$ cat src/rtl/mem_pkg.sv
// Shared types and helpers for the data-memory port: FSM states, funct3 encodings
// and the legality check applied before a bus cycle is started.
package mem_pkg;

  typedef enum logic [1:0] {
    IDLE   = 2'd0,
    ACCESS = 2'd1,
    DONE   = 2'd2
  } state_e;

  localparam logic [2:0] F3_B  = 3'b000;
  localparam logic [2:0] F3_H  = 3'b001;
  localparam logic [2:0] F3_W  = 3'b010;
  localparam logic [2:0] F3_BU = 3'b100;
  localparam logic [2:0] F3_HU = 3'b101;

  // Unsigned variants are load-only; halves need even, words need 4-byte alignment.
  function automatic logic access_legal(input logic [2:0] funct3, input logic [1:0] offset,
                                        input logic is_write);
    logic ok;
    ok = 1'b0;
    case (funct3)
      F3_B:    ok = 1'b1;
      F3_BU:   ok = !is_write;
      F3_H:    ok = (offset[0] == 1'b0);
      F3_HU:   ok = !is_write && (offset[0] == 1'b0);
      F3_W:    ok = (offset == 2'b00);
      default: ok = 1'b0;
    endcase
    return ok;
  endfunction

endpackage

$ cat src/rtl/load_align.sv
// Load-data steering: picks the addressed byte/half lane from the bus word and
// sign- or zero-extends it to 32 bits.
module load_align
  import mem_pkg::*;
(
  input  logic [2:0]  funct3,
  input  logic [1:0]  offset,
  input  logic [31:0] bus_rdata,
  output logic [31:0] rdata
);

  logic [7:0]  lane_b;
  logic [15:0] lane_h;

  assign lane_b = bus_rdata[{offset, 3'b000} +: 8];
  assign lane_h = offset[1] ? bus_rdata[31:16] : bus_rdata[15:0];

  always_comb begin
    rdata = bus_rdata;
    case (funct3)
      F3_B:    rdata = {{24{lane_b[7]}}, lane_b};
      F3_BU:   rdata = {24'h0, lane_b};
      F3_H:    rdata = {{16{lane_h[15]}}, lane_h};
      F3_HU:   rdata = {16'h0, lane_h};
      default: rdata = bus_rdata;
    endcase
  end

endmodule

$ cat src/rtl/data_mem_port.sv
// Data-memory endpoint for the EX/MEM stage: turns MemRead/MemWrite into a single
// outstanding req/ack bus cycle, stalling the pipeline until ack or timeout.
module data_mem_port
  import mem_pkg::*;
#(
  parameter int unsigned ADDR_W  = 32,
  parameter int unsigned TIMEOUT = 255
) (
  input  logic              clk,
  input  logic              rst_n,
  input  logic              mem_read,
  input  logic              mem_write,
  input  logic [2:0]        funct3,
  input  logic [ADDR_W-1:0] addr,
  input  logic [31:0]       wdata,
  output logic [31:0]       rdata,
  output logic              stall,
  output logic              access_err,
  output logic              bus_req,
  output logic              bus_we,
  output logic [ADDR_W-1:0] bus_addr,
  output logic [31:0]       bus_wdata,
  output logic [3:0]        bus_be,
  input  logic              bus_ack,
  input  logic [31:0]       bus_rdata
);

  localparam int unsigned CW = (TIMEOUT < 2) ? 1 : $clog2(TIMEOUT);

  state_e            state_q, state_d;
  logic [CW-1:0]     cnt_q, cnt_d;
  logic              req_q, req_d;
  logic              we_q, we_d;
  logic [ADDR_W-1:0] addr_q, addr_d;
  logic [31:0]       wdata_q, wdata_d;
  logic [3:0]        be_q, be_d;
  logic [31:0]       rdata_q, rdata_d;
  logic              err_q, err_d;
  logic [1:0]        off_q, off_d;
  logic [2:0]        f3_q, f3_d;

  logic              req_in;
  logic              legal;
  logic [31:0]       wdata_st;
  logic [3:0]        be_st;
  logic [31:0]       load_data;

  assign req_in = mem_read | mem_write;
  // mem_write takes priority, so a simultaneous read is checked as a store.
  assign legal  = access_legal(funct3, addr[1:0], mem_write);

  always_comb begin
    wdata_st = wdata;
    be_st    = 4'b1111;
    case (funct3[1:0])
      2'b00: begin
        wdata_st = {4{wdata[7:0]}};
        be_st    = 4'b0001 << addr[1:0];
      end
      2'b01: begin
        wdata_st = {2{wdata[15:0]}};
        be_st    = 4'b0011 << addr[1:0];
      end
      default: ;
    endcase
  end

  // Extension uses the copies captured at request time, not the live inputs.
  load_align u_load_align (
    .funct3    (f3_q),
    .offset    (off_q),
    .bus_rdata (bus_rdata),
    .rdata     (load_data)
  );

  always_comb begin
    state_d = state_q;
    cnt_d   = cnt_q;
    req_d   = req_q;
    we_d    = we_q;
    addr_d  = addr_q;
    wdata_d = wdata_q;
    be_d    = be_q;
    rdata_d = rdata_q;
    err_d   = 1'b0;
    off_d   = off_q;
    f3_d    = f3_q;
    unique case (state_q)
      IDLE: begin
        if (req_in) begin
          if (legal) begin
            state_d = ACCESS;
            cnt_d   = '0;
            req_d   = 1'b1;
            we_d    = mem_write;
            addr_d  = {addr[ADDR_W-1:2], 2'b00};
            wdata_d = wdata_st;
            be_d    = mem_write ? be_st : 4'b1111;
            off_d   = addr[1:0];
            f3_d    = funct3;
          end else begin
            err_d = 1'b1;
          end
        end
      end
      ACCESS: begin
        if (bus_ack) begin
          rdata_d = load_data;
          req_d   = 1'b0;
          state_d = DONE;
        end else if (cnt_q == CW'(TIMEOUT - 1)) begin
          rdata_d = '0;
          req_d   = 1'b0;
          err_d   = 1'b1;
          state_d = DONE;
        end else begin
          cnt_d = cnt_q + CW'(1);
        end
      end
      DONE:    state_d = IDLE;
      default: state_d = IDLE;
    endcase
  end

  always_ff @(posedge clk or negedge rst_n) begin
    if (!rst_n) begin
      state_q <= IDLE;
      cnt_q   <= '0;
      req_q   <= 1'b0;
      we_q    <= 1'b0;
      addr_q  <= '0;
      wdata_q <= '0;
      be_q    <= '0;
      rdata_q <= '0;
      err_q   <= 1'b0;
      off_q   <= '0;
      f3_q    <= '0;
    end else begin
      state_q <= state_d;
      cnt_q   <= cnt_d;
      req_q   <= req_d;
      we_q    <= we_d;
      addr_q  <= addr_d;
      wdata_q <= wdata_d;
      be_q    <= be_d;
      rdata_q <= rdata_d;
      err_q   <= err_d;
      off_q   <= off_d;
      f3_q    <= f3_d;
    end
  end

  assign stall      = (state_q == ACCESS) || ((state_q == IDLE) && req_in && legal);
  assign access_err = err_q;
  assign bus_req    = req_q;
  assign bus_we     = we_q;
  assign bus_addr   = addr_q;
  assign bus_wdata  = wdata_q;
  assign bus_be     = be_q;
  assign rdata      = rdata_q;

endmodule

$ cat config.mk
export PLATFORM = ihp-sg13g2
export DESIGN_NAME = data_mem_port
export DESIGN_NICKNAME = d
export VERILOG_FILES = /design/src/rtl/mem_pkg.sv /design/src/rtl/load_align.sv /design/src/rtl/data_mem_port.sv
export SDC_FILE = /design/constraint.sdc
export NUM_CORES = 1
export LEC_CHECK = 0
export BUFFER_PORTS_ARGS = -buffer_cell sg13g2_buf_2
export CORE_MARGIN = 17
export CORE_UTILIZATION = 43
export DETAILED_ROUTE_END_ITERATION = 12
export PLACE_DENSITY = 0.72
export SLEW_MARGIN = 20
export SYNTH_ARGS = -nofsm -noshare
export SYNTH_HDL_FRONTEND = slang
export SYNTH_SLANG_ARGS = --single-unit
$ cat constraint.sdc
create_clock -name clk -period 1.49 [get_ports clk]
set_clock_uncertainty 0.1 [all_clocks]
set_input_delay 0.298 -clock clk [delete_from_list [all_inputs] [get_ports clk]]
set_output_delay 0.298 -clock clk [all_outputs]
set_load 0.005 [all_outputs]
==> results of run 1 <==
[through the flow]
step / setup TNS [ns] / power [uW]
final: 0 / 14500
after global placement: 0 / 9890
after global routing: -0.0575 / 15100
after floorplan: 0 / 8390
after detailed placement: 0 / 10000
after CTS: 0 / 14500
[worst max-delay path by stage]
stage | startpoint | to | slack [ns] | depth (start not counted)
finish | cnt_q[5] | rdata[20] | 0.06 | 7
global placement | funct3[0] | bus_addr[27] | 0.07 | 7
floorplan | addr[0] | bus_addr[24] | 0.17 | 7
global route | cnt_q[5] | rdata[20] | -0.03 | 7
detailed placement | funct3[0] | bus_wdata[29] | 0.01 | 8
CTS | funct3[0] | stall | 0.05 | 8
[cells in the final DEF, fill, tap and decap left out, drive strengths merged, types with 2 or more instances in the layout]
cell,n
buf,347
dfrbpq,116
nand2,86
mux2,55
o21ai,45
a21oi,36
nor2b,31
a21o,19
inv,19
nor2,19
nand3,18
a221oi,16
dlygate4sd3,16
nand2b,11
a22oi,5
xnor2,4
and2,4
nor3,4
nor4,3
or4,3
and3,2
mux4,2
tielo,2
[routing by layer]
metal	up-vias	share of wire (%)	wire, um
Metal5	-	0	0
Metal3	79	44	11000
Metal4	0	1.6	415
Metal2	2307	55	13900
Metal1	2604	-	-
[final cells by class]
class / instances / share of cell area (%)
flip-flops and latches: 116 / 39.8
multi-input cells: 366 / 27.9
repair buffers: 314 / 20.9
clock buffers: 49 / 10.5
clock inverters: 12 / 0.457
inverters: 7 / 0.280
tie cells: 2 / 0.102
[kinds of logic (layout without fill, tap and decap cells)]
logic type / after synthesis / count (layout) / share of synthesized area [%]
mux: 57 / 57 / 10.3
compound gates: 121 / 121 / 12.1
flops: 116 / 116 / 54.6
buf+inv: 49 / 382 / 7.09
simple gates: 183 / 183 / 15.1
other cells: 1 / 2 / 0.0697
xor+xnor: 5 / 5 / 0.697
[state kept, by name, indices dropped and copies added, names as in the netlist]
| name | count |
|---|---|
| cnt_q | 8 |
| bus_we | 1 |
| off_q | 2 |
| state_q | 2 |
| bus_req | 1 |
| bus_addr | 30 |
| f3_q | 3 |
| access_err | 1 |
| rdata | 32 |
| bus_wdata | 32 |
| bus_be | 4 |
[worst max-delay path, stage by stage (launching register included)]
cell and delay (ns):
dfrbpq_1 0.21, nand4_1 0.19, nor4_2 0.21, o21ai_1 0.16, buf_2 0.14, buf_1 0.13, nand2_1 0.07, nand3_1 0.09
[power breakdown]
part,internal [uW],total (uW),switching [uW]
Clock,3200,4450,1250
Combinational,1820,3290,1470
Sequential,6150,6710,561
[repair_timing]
item,4_1_cts,5_1_grt
setup buffers,0,6
endpoints found under the setup margin,0,12
resized for setup,0,3
hold buffers,11,5
hold endpoints to repair,11,5
==> summary.md, run 1 <==
| Metric | Value |
|---|---|
| Status | finished, violations left |
| Failing checks | fanout limit |
| Yosys reg bits | around 120 |
| Total clock sinks | 116 |
| Metal4 Use GR | less than 1% |
| PwrDens | approximately 1000 nW/um^2 |
| Tap Count | 0 |
| Worst-path maximum fanout | 7 |
| Syn Area/Cell | approximately 20 um^2 |
| Max Freq | ~0.7 GHz |
| Vias | about 5000 |
| Final setup fails | 0 |
| Initial Util | 44.4% |
| Max-cap viol count | 0 |
| Grt peak-use layer | Metal2 |
| Hold Path End | bus_addr[16] |
| Worst reg2reg setup slack | between 0.06 and 0.07 ns |
| Avg WL per Cell | 29.2 um |
| Rel. slew slack | around 90% |
| Max-fanout violation count | 1 |
| Post-Syn Area | ~10000 um^2 |
| Worst hold margin | between 0.03 and 0.04 ns |
| Yosys top cell by area | dfrbpq_1 |
| H-tree levels | 5 |
| First-pass GRT wire length | 37800 um |
| GRT Overall Usage | 9.22% |
| Arr. time, crit path | 1.56 ns |
| Area share of the largest cell type after synthesis | between 50% and 60% |
| Fin. Hold Viols | 0 |
| Slew Viols, Final | 0 |
| DP HPWL | 19800 um |
| Num ports | 208 |
| Antenna violations before repair | 0 |
| Synth top area cells | dfrbpq_1 (55%), mux2_1 (9.6%), nand2_1 (5.9%), o21ai_1 (3.9%), a21oi_1 (3.1%) |
| DR vias/cell | 5.76 |
| Longest Clk Path Bufs | 3 |
| Synth cell count leaders | dfrbpq_1 (116), nand2_1 (84), mux2_1 (55), o21ai_1 (45), a21oi_1 (36) |
| Worst setup margin | 0.0636 ns |
| CORE AREA | approximately 23000 um^2 |
| Main synth FF type | dfrbpq_1 |
| Nets | 960 |
| CTS clk-pin slew, worst paths | roughly 0.020 ns |
| Hold WC Path Type | primary input to flop |
| Root Buffer | buf_8 |
| Area of the multi-input gates | 3980 um^2 |
| Worst reg2reg startpoint | cnt_q[5] |
| Die Ht | ~190 um |
| DRT iter0 DRCs | ~330 |
| Fillers | ~1200 |
| Die area | roughly 36000 um^2 |
| Crit start category | flop |
| Crit Path Category | flop to flop |
| Syn Inst Count | between 500 and 600 |
| Number of global-route vias before repair | ~5200 |
| Wirelength, routed | around 25000 um |
| FP Rows | 40 |
| R2R depth | 7 |
| P_leak | about 0.70 uW |
| Final worst-path cycle share | between 90% and 100% |
| Placed cells | just under 800 |
| Final ANT Viol Nets | 0 |
| Area post-placement | 12400 um^2 |
| Place WS | between 0.01 and 0.015 ns |
| Area growth, synth to finish | 37.1% |
| Peak VDD IR | 0.0241 V |
| Ratio of cells with drive above 1 in the final layout | about a third |
| Worst skew pair latency | roughly 0.37 ns |
| Worst Hold Launch | addr[16] |
| Initial DRT Pass Iterations | 4 |
| # port buffers | 205 |
| Synthesis warning total | 1 |
| Hold depth | 2 |
| GR Overflow Total | 0 |
| Most common cell in the netlist | dfrbpq_1 |
| Post-synth cell types | 34 |
| Gpl congestion | slightly below 0.6 |
| Crit path required time | 1.62 ns |
| Metal2 usage | approximately a quarter |
| Ant diodes | 0 |
| Register area | 5680 um^2 |
| Seq/Total Area, Yosys | roughly 55% |
| Setup crit end kind | flop |
| Chip Width | roughly 190 um |
| Final Cell Area | approximately 14000 um^2 |
| Drt drc | 0 |
| TritonCTS clock tree | done |
| Largest net degree at the start of global routing | 17 |
| FF-to-FF End | rdata[20] |
| Metal3 Use GR | approximately 14% |
| Post-layout util | 60.9% |
| Fin cells | 866 |
| Minimum clock period | about 1.4 ns |
| Num CTS Buffers | 49 |
| Worst slew pin tran | approximately 0.30 ns |
Power figures use the tool's default switching activity.
==> run 2: changes to the inputs <==
--- a/config.mk
+++ b/config.mk
@@ -10,6 +10,7 @@
 export CORE_UTILIZATION = 43
 export DETAILED_ROUTE_END_ITERATION = 12
 export PLACE_DENSITY = 0.72
+export RECOVER_POWER = 25
 export SLEW_MARGIN = 20
 export SYNTH_ARGS = -nofsm -noshare
 export SYNTH_HDL_FRONTEND = slang
==> run 2 against run 1 <==
Effect of this change: the flow still finishes with violations (fanout limit); flip-flop and latch count unchanged; register-to-register slack hardly changed; first-iteration DRC count unchanged; via count rose by 0.10%; routed wire length is essentially flat; hold slack about the same; critical path type unchanged; highest routed layer is now Metal5.
==> summary.md, run 2 (synthesis gave the netlist of run 1 again) <==
| Metric | Value |
|---|---|
| Area growth, synth to finish | 36.9% |
| Max-fanout violation count | 1 (unchanged) |
| Setup crit end kind | flop |
| Tap Count | 0 (unchanged) |
| Status | finished, violations left |
| Die area | 36000 um^2 (unchanged) |
| Nets | 960 (unchanged) |
| Largest net degree at the start of global routing | 17 (unchanged) |
| Max Freq | 0.705 GHz (+0.49%) |
| Placed cells | 784 (unchanged) |
| Most frequent cells in the layout | buf_2 (212), dfrbpq_1 (115), nand2_1 (84) |
| Wirelength, routed | 25200 um (about the same) |
| Worst Setup EP | rdata[20] |
| Crit path from | cnt_q[5] |
| Hold WC Path Type | primary input to flop |
| Fillers | 1185 (+0.084%) |
| Drt drc | 0 (unchanged) |
| Commonest non-fill, non-tap cell in the layout | buf_2 |
| Fin. Hold Viols | 0 (unchanged) |
| Wl on Metal2 | 13800 um (-0.15%) |
| Failing checks | fanout limit |
| DR vias/cell | 5.77 (+0.10%) |
| CORE AREA | 23400 um^2 (unchanged) |
| Final worst-path cycle share | 95.3% (-0.47 points) |
| Gpl congestion | 0.580 (unchanged) |
| Fin cells | 866 (unchanged) |
| Final setup fails | 0 (unchanged) |
| FF-to-FF End | rdata[20] |
| TritonCTS clock tree | done |
| Root Buffer | buf_8 |
| Worst setup margin | 0.0706 ns (+0.00698 ns) |
| Worst reg2reg startpoint | cnt_q[5] |
| Die Ht | 190 um (unchanged) |
| Ratio of cells with drive above 1 in the final layout | 33.0% (-0.58 points) |
| Num ports | 208 (unchanged) |
| Initial DRT Pass Iterations | 4 (unchanged) |
| Crit path required time | 1.62 ns (about the same) |
| R2R depth | 7 (unchanged) |
| CTS clk-pin slew, worst paths | 0.02 ns (about the same) |
| Overall Power | 14400 uW (about the same) |
| Final Cell Area | 14300 um^2 (-0.20%) |
| H-tree levels | 5 (unchanged) |
| Chip Width | 190 um (unchanged) |
| Worst skew pair latency | 0.36 ns (about the same) |
| Worst hold margin | 0.0304 ns (+0.0000276 ns) |
| First-pass GRT wire length | 37800 um (unchanged) |
| Final ANT Viol Nets | 0 (unchanged) |
| Arr. time, crit path | 1.55 ns (about the same) |
| Metal4 WL post-DR | 408 um (-1.7%) |
| Ant diodes | 0 (unchanged) |
| Metal3 WL | 11000 um (about the same) |
| Total clock sinks | 116 (unchanged) |
| Register area | 5680 um^2 (unchanged) |
| Worst reg2reg setup slack | 0.07 ns (about the same) |
| PwrDens | 1010 nW/um^2 (+0.16%) |
| Max-cap viol count | 0 (unchanged) |
| GR Overflow Total | 0 (unchanged) |
| Crit Path Category | flop to flop |
| GRT Overall Usage | 9.22% (unchanged) |
| DRT iter0 DRCs | 331 (unchanged) |
| Number of global-route vias before repair | 5202 (unchanged) |
| Num CTS Buffers | 49 (unchanged) |
| Slew Viols, Final | 0 (unchanged) |
| P_leak | 0.697 uW (+0.14%) |
| Worst slew pin tran | 0.302 ns (unchanged) |
| FP Rows | 40 (unchanged) |
| Worst-path maximum fanout | 7 (unchanged) |
| Place WS | 0.0114 ns (unchanged) |
| Area post-placement | 12400 um^2 (unchanged) |
| Peak VDD IR | 0.0241 V (about the same) |
| Vias | 4995 (+0.10%) |
| Avg WL per Cell | 29.1 um (about the same) |
| Crit start category | flop |
| Antenna violations before repair | 0 (unchanged) |
| Initial Util | 44.4% (unchanged) |
| Rel. slew slack | 87.9% (unchanged) |
| # port buffers | 205 (unchanged) |
| Area of the multi-input gates | 3980 um^2 (unchanged) |
| DP HPWL | 19800 um (unchanged) |
| Minimum clock period | 1.42 ns (-0.00698 ns) |
| Longest Clk Path Bufs | 3 (unchanged) |
run 2: cell count changes in the layout (fill, tap and decap cells not counted):
cell / change
buf_8: -1
buf_1: +5
buf_2: -3
buf_4: -1
run 2: repair_timing:
action / 4_1_cts / 5_1_grt
endpoints found under the setup margin: 0 / 12
hold buffers: 11 / 5
endpoints found under the hold margin: 11 / 5
gates resized for setup: 0 / 3
setup buffers: 0 / 6
run 2: layout make-up:
type	instances	share of cell area (%)
inverter	7	0.280
timing repair buffer	314	20.8
clock buffer	49	10.6
clock inverter	12	0.458
multi-input combinational	366	28.0
sequential	116	39.9
tie	2	0.102
run 2: worst max-delay path: stages, from the launching register on:
cell and delay (ns):
dfrbpq_1 0.21, nand4_1 0.19, nor4_2 0.21, o21ai_1 0.16, buf_2 0.14, buf_1 0.13
nand2_1 0.06, nand3_1 0.09
run 2: how the worst min path moves through the flow:
| stage | from | end | slack, ns | depth (start not counted) |
|---|---|---|---|---|
| 3_5_place_dp | rdata[5] | rdata[5] | 0.18 | 2 |
| 2_1_floorplan | cnt_q[7] | cnt_q[7] | 0.17 | 1 |
| 4_1_cts | addr[12] | bus_addr[12] | 0.0005 | 2 |
| 6_report | addr[16] | bus_addr[16] | 0.03 | 2 |
| 3_3_place_gp | bus_wdata[24] | bus_wdata[24] | 0.17 | 2 |
| 5_1_grt | addr[14] | bus_addr[14] | 0.0003 | 2 |
run 2: power by group:
part           switching (uW)  internal, uW  total (uW)
Combinational            1470          1820        3290
Clock                    1250          3200        4450
Sequential                559          6150        6710
run 2: metrics by stage:
step / setup TNS, ns / util, %
CTS: 0 / 60.4
global route: -0.0575 / 60.8
finish: 0 / 60.8
floorplan: 0 / -
detailed placement: 0 / 52.9
global placement: 0 / 52.9
run 2: layer usage:
| metal | GRT usage, % | share of wire, % |
|---|---|---|
| Metal2 | 23.4 | 55 |
| Metal3 | 14.5 | 44 |
| Metal4 | 0.0372 | 1.6 |
| Metal5 | 0 | 0.024 |
==> run 3: changes to the inputs <==
--- a/config.mk
+++ b/config.mk
@@ -9,9 +9,10 @@
 export CORE_MARGIN = 17
 export CORE_UTILIZATION = 43
 export DETAILED_ROUTE_END_ITERATION = 12
-export PLACE_DENSITY = 0.72
+export PLACE_DENSITY = 0.71
 export RECOVER_POWER = 25
 export SLEW_MARGIN = 20
 export SYNTH_ARGS = -nofsm -noshare
 export SYNTH_HDL_FRONTEND = slang
+export SYNTH_HIERARCHICAL = 1
 export SYNTH_SLANG_ARGS = --single-unit
==> run 3 against run 2 <==
Effect of this change: the flow still finishes with violations (fanout limit); die area grew 4.1%; clock power about the same; first-iteration DRC count is 30% lower; power shrank 4.9%; highest routed layer unchanged; synthesized cell count increased by 6.6%; critical path type unchanged; critical path depth unchanged; design area grew 1.0%; combinational power shrank 12%; fmax is 3.4% higher; synthesized area increased by 5.0%; sequential share of layout area down 0.42 points; largest power group unchanged; sequential power is 4.3% lower.
==> summary.md, run 3 <==
| Metric | Value |
|---|---|
| Area growth, synth to finish | 31.7% |
| H-tree levels | 5 (unchanged) |
| Overall Power | 13700 uW (-4.9%) |
| GRT Overall Usage | 8.91% (-0.31 points) |
| Setup_tns | 0 ns (unchanged) |
| Worst-path maximum fanout | 7 (unchanged) |
| Vias | 5075 (+1.6%) |
| Commonest non-fill, non-tap cell in the layout | buf_2 |
| Syn Inst Count | 567 (+6.6%) |
| Wirelength, routed | 25400 um (+0.61%) |
| P_leak | 0.760 uW (+9.1%) |
| Seq/Total Area, Yosys | 52.0% (-2.6 points) |
| Post-Syn Area | 10900 um^2 (+5.0%) |
| Die area | 37400 um^2 (+4.1%) |
| Ratio of cells with drive above 1 in the final layout | 32.1% (-0.94 points) |
| Area share of the largest cell type after synthesis | 52.0% (-2.6 points) |
| Final Cell Area | 14400 um^2 (+1.0%) |
| First-pass GRT wire length | 37900 um (about the same) |
| Slew Viols, Final | 0 (unchanged) |
| Setup crit end kind | flop |
| Antenna violations before repair | 0 (unchanged) |
| Number of global-route vias before repair | 5406 (+3.9%) |
| Ant diodes | 0 (unchanged) |
| Final worst-path cycle share | 92.1% (-3.1 points) |
| Avg WL per Cell | 28.7 um (-1.5%) |
| Area post-placement | 12700 um^2 (+2.2%) |
| Place WS | 0.0199 ns (+0.00844 ns) |
| Max-fanout violation count | 1 (unchanged) |
| Rel. slew slack | 90.2% (+2.3 points) |
| Chip Width | 193 um (+2.0%) |
| PwrDens | 954 nW/um^2 (-5.9%) |
| RSZ-0062 raised after global routing | no |
| Num ports | 208 (unchanged) |
| FP Rows | 41 (+2.5%) |
| Max Freq | 0.729 GHz (+3.4%) |
| Yosys top cell by area | dfrbpq_1 |
| Arr. time, crit path | 1.50 ns (-0.05 ns) |
| CTS clk-pin slew, worst paths | 0.02 ns (about the same) |
| Final setup fails | 0 (unchanged) |
| Yosys reg bits | 116 (unchanged) |
| Crit start category | flop |
| Crit Path Category | flop to flop |
| Drt drc | 0 (unchanged) |
| Nets | 979 (+2.0%) |
| Crit path required time | 1.62 ns (about the same) |
| Initial Util | 44.4% (about the same) |
| Failing checks | fanout limit |
| Die Ht | 193 um (+2.0%) |
| Synth cell count leaders | dfrbpq_1 (116), mux2_1 (84), nand2_1 (68), o21ai_1 (66), inv_1 (44) |
| Synthesis warning total | 4 (+3) |
| Largest net degree at the start of global routing | 17 (unchanged) |
| Worst setup margin | 0.118 ns (+0.0469 ns) |
| Worst slew pin tran | 0.245 ns (-0.0578 ns) |
| Peak VDD IR | 0.0131 V (-46%) |
| Post-synth cell types | 35 (+2.9%) |
| Total clock sinks | 116 (unchanged) |
| GR Overflow Total | 0 (unchanged) |
| Gpl congestion | 0.600 (+3.5%) |
| Most frequent cells in the layout | buf_2 (213), dfrbpq_1 (116), mux2_1 (84) |
| Num CTS Buffers | 49 (unchanged) |
| Synth top area cells | dfrbpq_1 (52%), mux2_1 (14%), o21ai_1 (5.5%), nand2_1 (4.5%), buf_16 (4.2%) |
| DP HPWL | 20200 um (+1.9%) |
| Post-layout util | 58.5% (-2.3 points) |
| # port buffers | 205 (unchanged) |
| CORE AREA | 24600 um^2 (+5.0%) |
| Fin. Hold Viols | 0 (unchanged) |
| TritonCTS clock tree | done |
| Worst skew pair latency | 0.37 ns (about the same) |
| Tap Count | 0 (unchanged) |
| Most common cell in the netlist | dfrbpq_1 |
| Max-cap viol count | 0 (unchanged) |
| Final ANT Viol Nets | 0 (unchanged) |
| Syn Area/Cell | 19.3 um^2 (-1.5%) |
| Main synth FF type | dfrbpq_1 |
| Root Buffer | buf_8 |
| Status | finished, violations left |
| Minimum clock period | 1.37 ns (-0.0469 ns) |
| Hold WC Path Type | primary input to flop |
| Longest Clk Path Bufs | 3 (unchanged) |
| DRT iter0 DRCs | 233 (-30%) |
| DR vias/cell | 5.73 (-0.58%) |
| Initial DRT Pass Iterations | 4 (unchanged) |
run 3: cell count changes in the layout (fill, tap and decap cells not counted), moves of 10 or more:
cell     previous run  this run
inv_1              18        56
nand3_1            18         6
a22oi_1             5        17
nand2_1            84        68
o21ai_1            45        66
nor2_1             16        26
mux2_1             55        84
a21oi_1            36        12
run 3: cell type report:
| cell class | instances | area (um^2) |
|---|---|---|
| timing repair buffer | 296 | 2690 |
| sequential | 116 | 5680 |
| inverter | 44 | 240 |
| multi-input combinational | 366 | 4210 |
| clock buffer | 49 | 1500 |
| tie | 2 | 14.5 |
| clock inverter | 12 | 65.3 |
| fill | 1271 | 10200 |
run 3: metal layers:
layer / global-route usage (%) / share of wire [%] / up-vias / routed length (um)
Metal2: 20.3 / 48 / 2327 / 12300
Metal5: 0 / 0.016 / - / 4
Metal3: 15.6 / 49 / 91 / 12600
Metal1: - / - / 2655 / -
Metal4: 0.190 / 2.3 / 2 / 574
run 3: path summary, 6_finish.rpt:
| kind | from | endpoint | slack (ns) | cells past startpoint |
|---|---|---|---|---|
| worst max register to register | off_q[1] | rdata[1] | 0.12 | 7 |
| worst min register to register | rdata[13] | rdata[13] | 0.19 | 2 |
| min in group asynchronous | rst_n | cnt_q[6] | 0.19 | 1 |
| max in group asynchronous | rst_n | bus_wdata[28] | 0.53 | 3 |
| worst min-delay path | addr[14] | bus_addr[14] | 0.03 | 2 |
| worst max-delay path | off_q[1] | rdata[1] | 0.12 | 7 |
run 3: stage by stage:
step / cells / hold slack (ns)
2_1_floorplan: 568 / 0.160
3_3_place_gp: 813 / 0.187
3_5_place_dp: 813 / 0.188
4_1_cts: 874 / 0.00481
5_1_grt: 885 / 0.00319
6_report: 885 / 0.0272
run 3: logic make-up (layout without fill, tap and decap cells):
group	after synthesis	in the layout	share of synthesized area, %
flip-flops	116	116	52.0
buffers and inverters	84	401	9.45
XOR/XNOR	1	1	0.133
AND/OR/NAND/NOR	155	155	12.1
AO/OA/AOI/OAI	120	120	11.2
multiplexers	90	90	15.0
other	1	2	0.0664
run 3: worst max-delay path, stage by stage, from the launching register on:
cell      delay (ns)
dfrbpq_1        0.22
buf_1           0.17
nor2b_2         0.23
nor2b_2         0.23
a22oi_1         0.13
nand2_1         0.06
nand2_1         0.05
o21ai_1         0.05
run 3: where the power goes:
| part | switching, uW | internal [uW] | total (uW) |
|---|---|---|---|
| Combinational | 1310 | 1570 | 2880 |
| Sequential | 532 | 5880 | 6420 |
| Clock | 1240 | 3200 | 4440 |
run 3: what timing repair did:
item / CTS / global route
setup buffers: 0 / 1
setup endpoints to repair: 0 / 2
gates resized for setup: 0 / 1
hold endpoints to repair: 0 / 10
hold buffers: 0 / 10
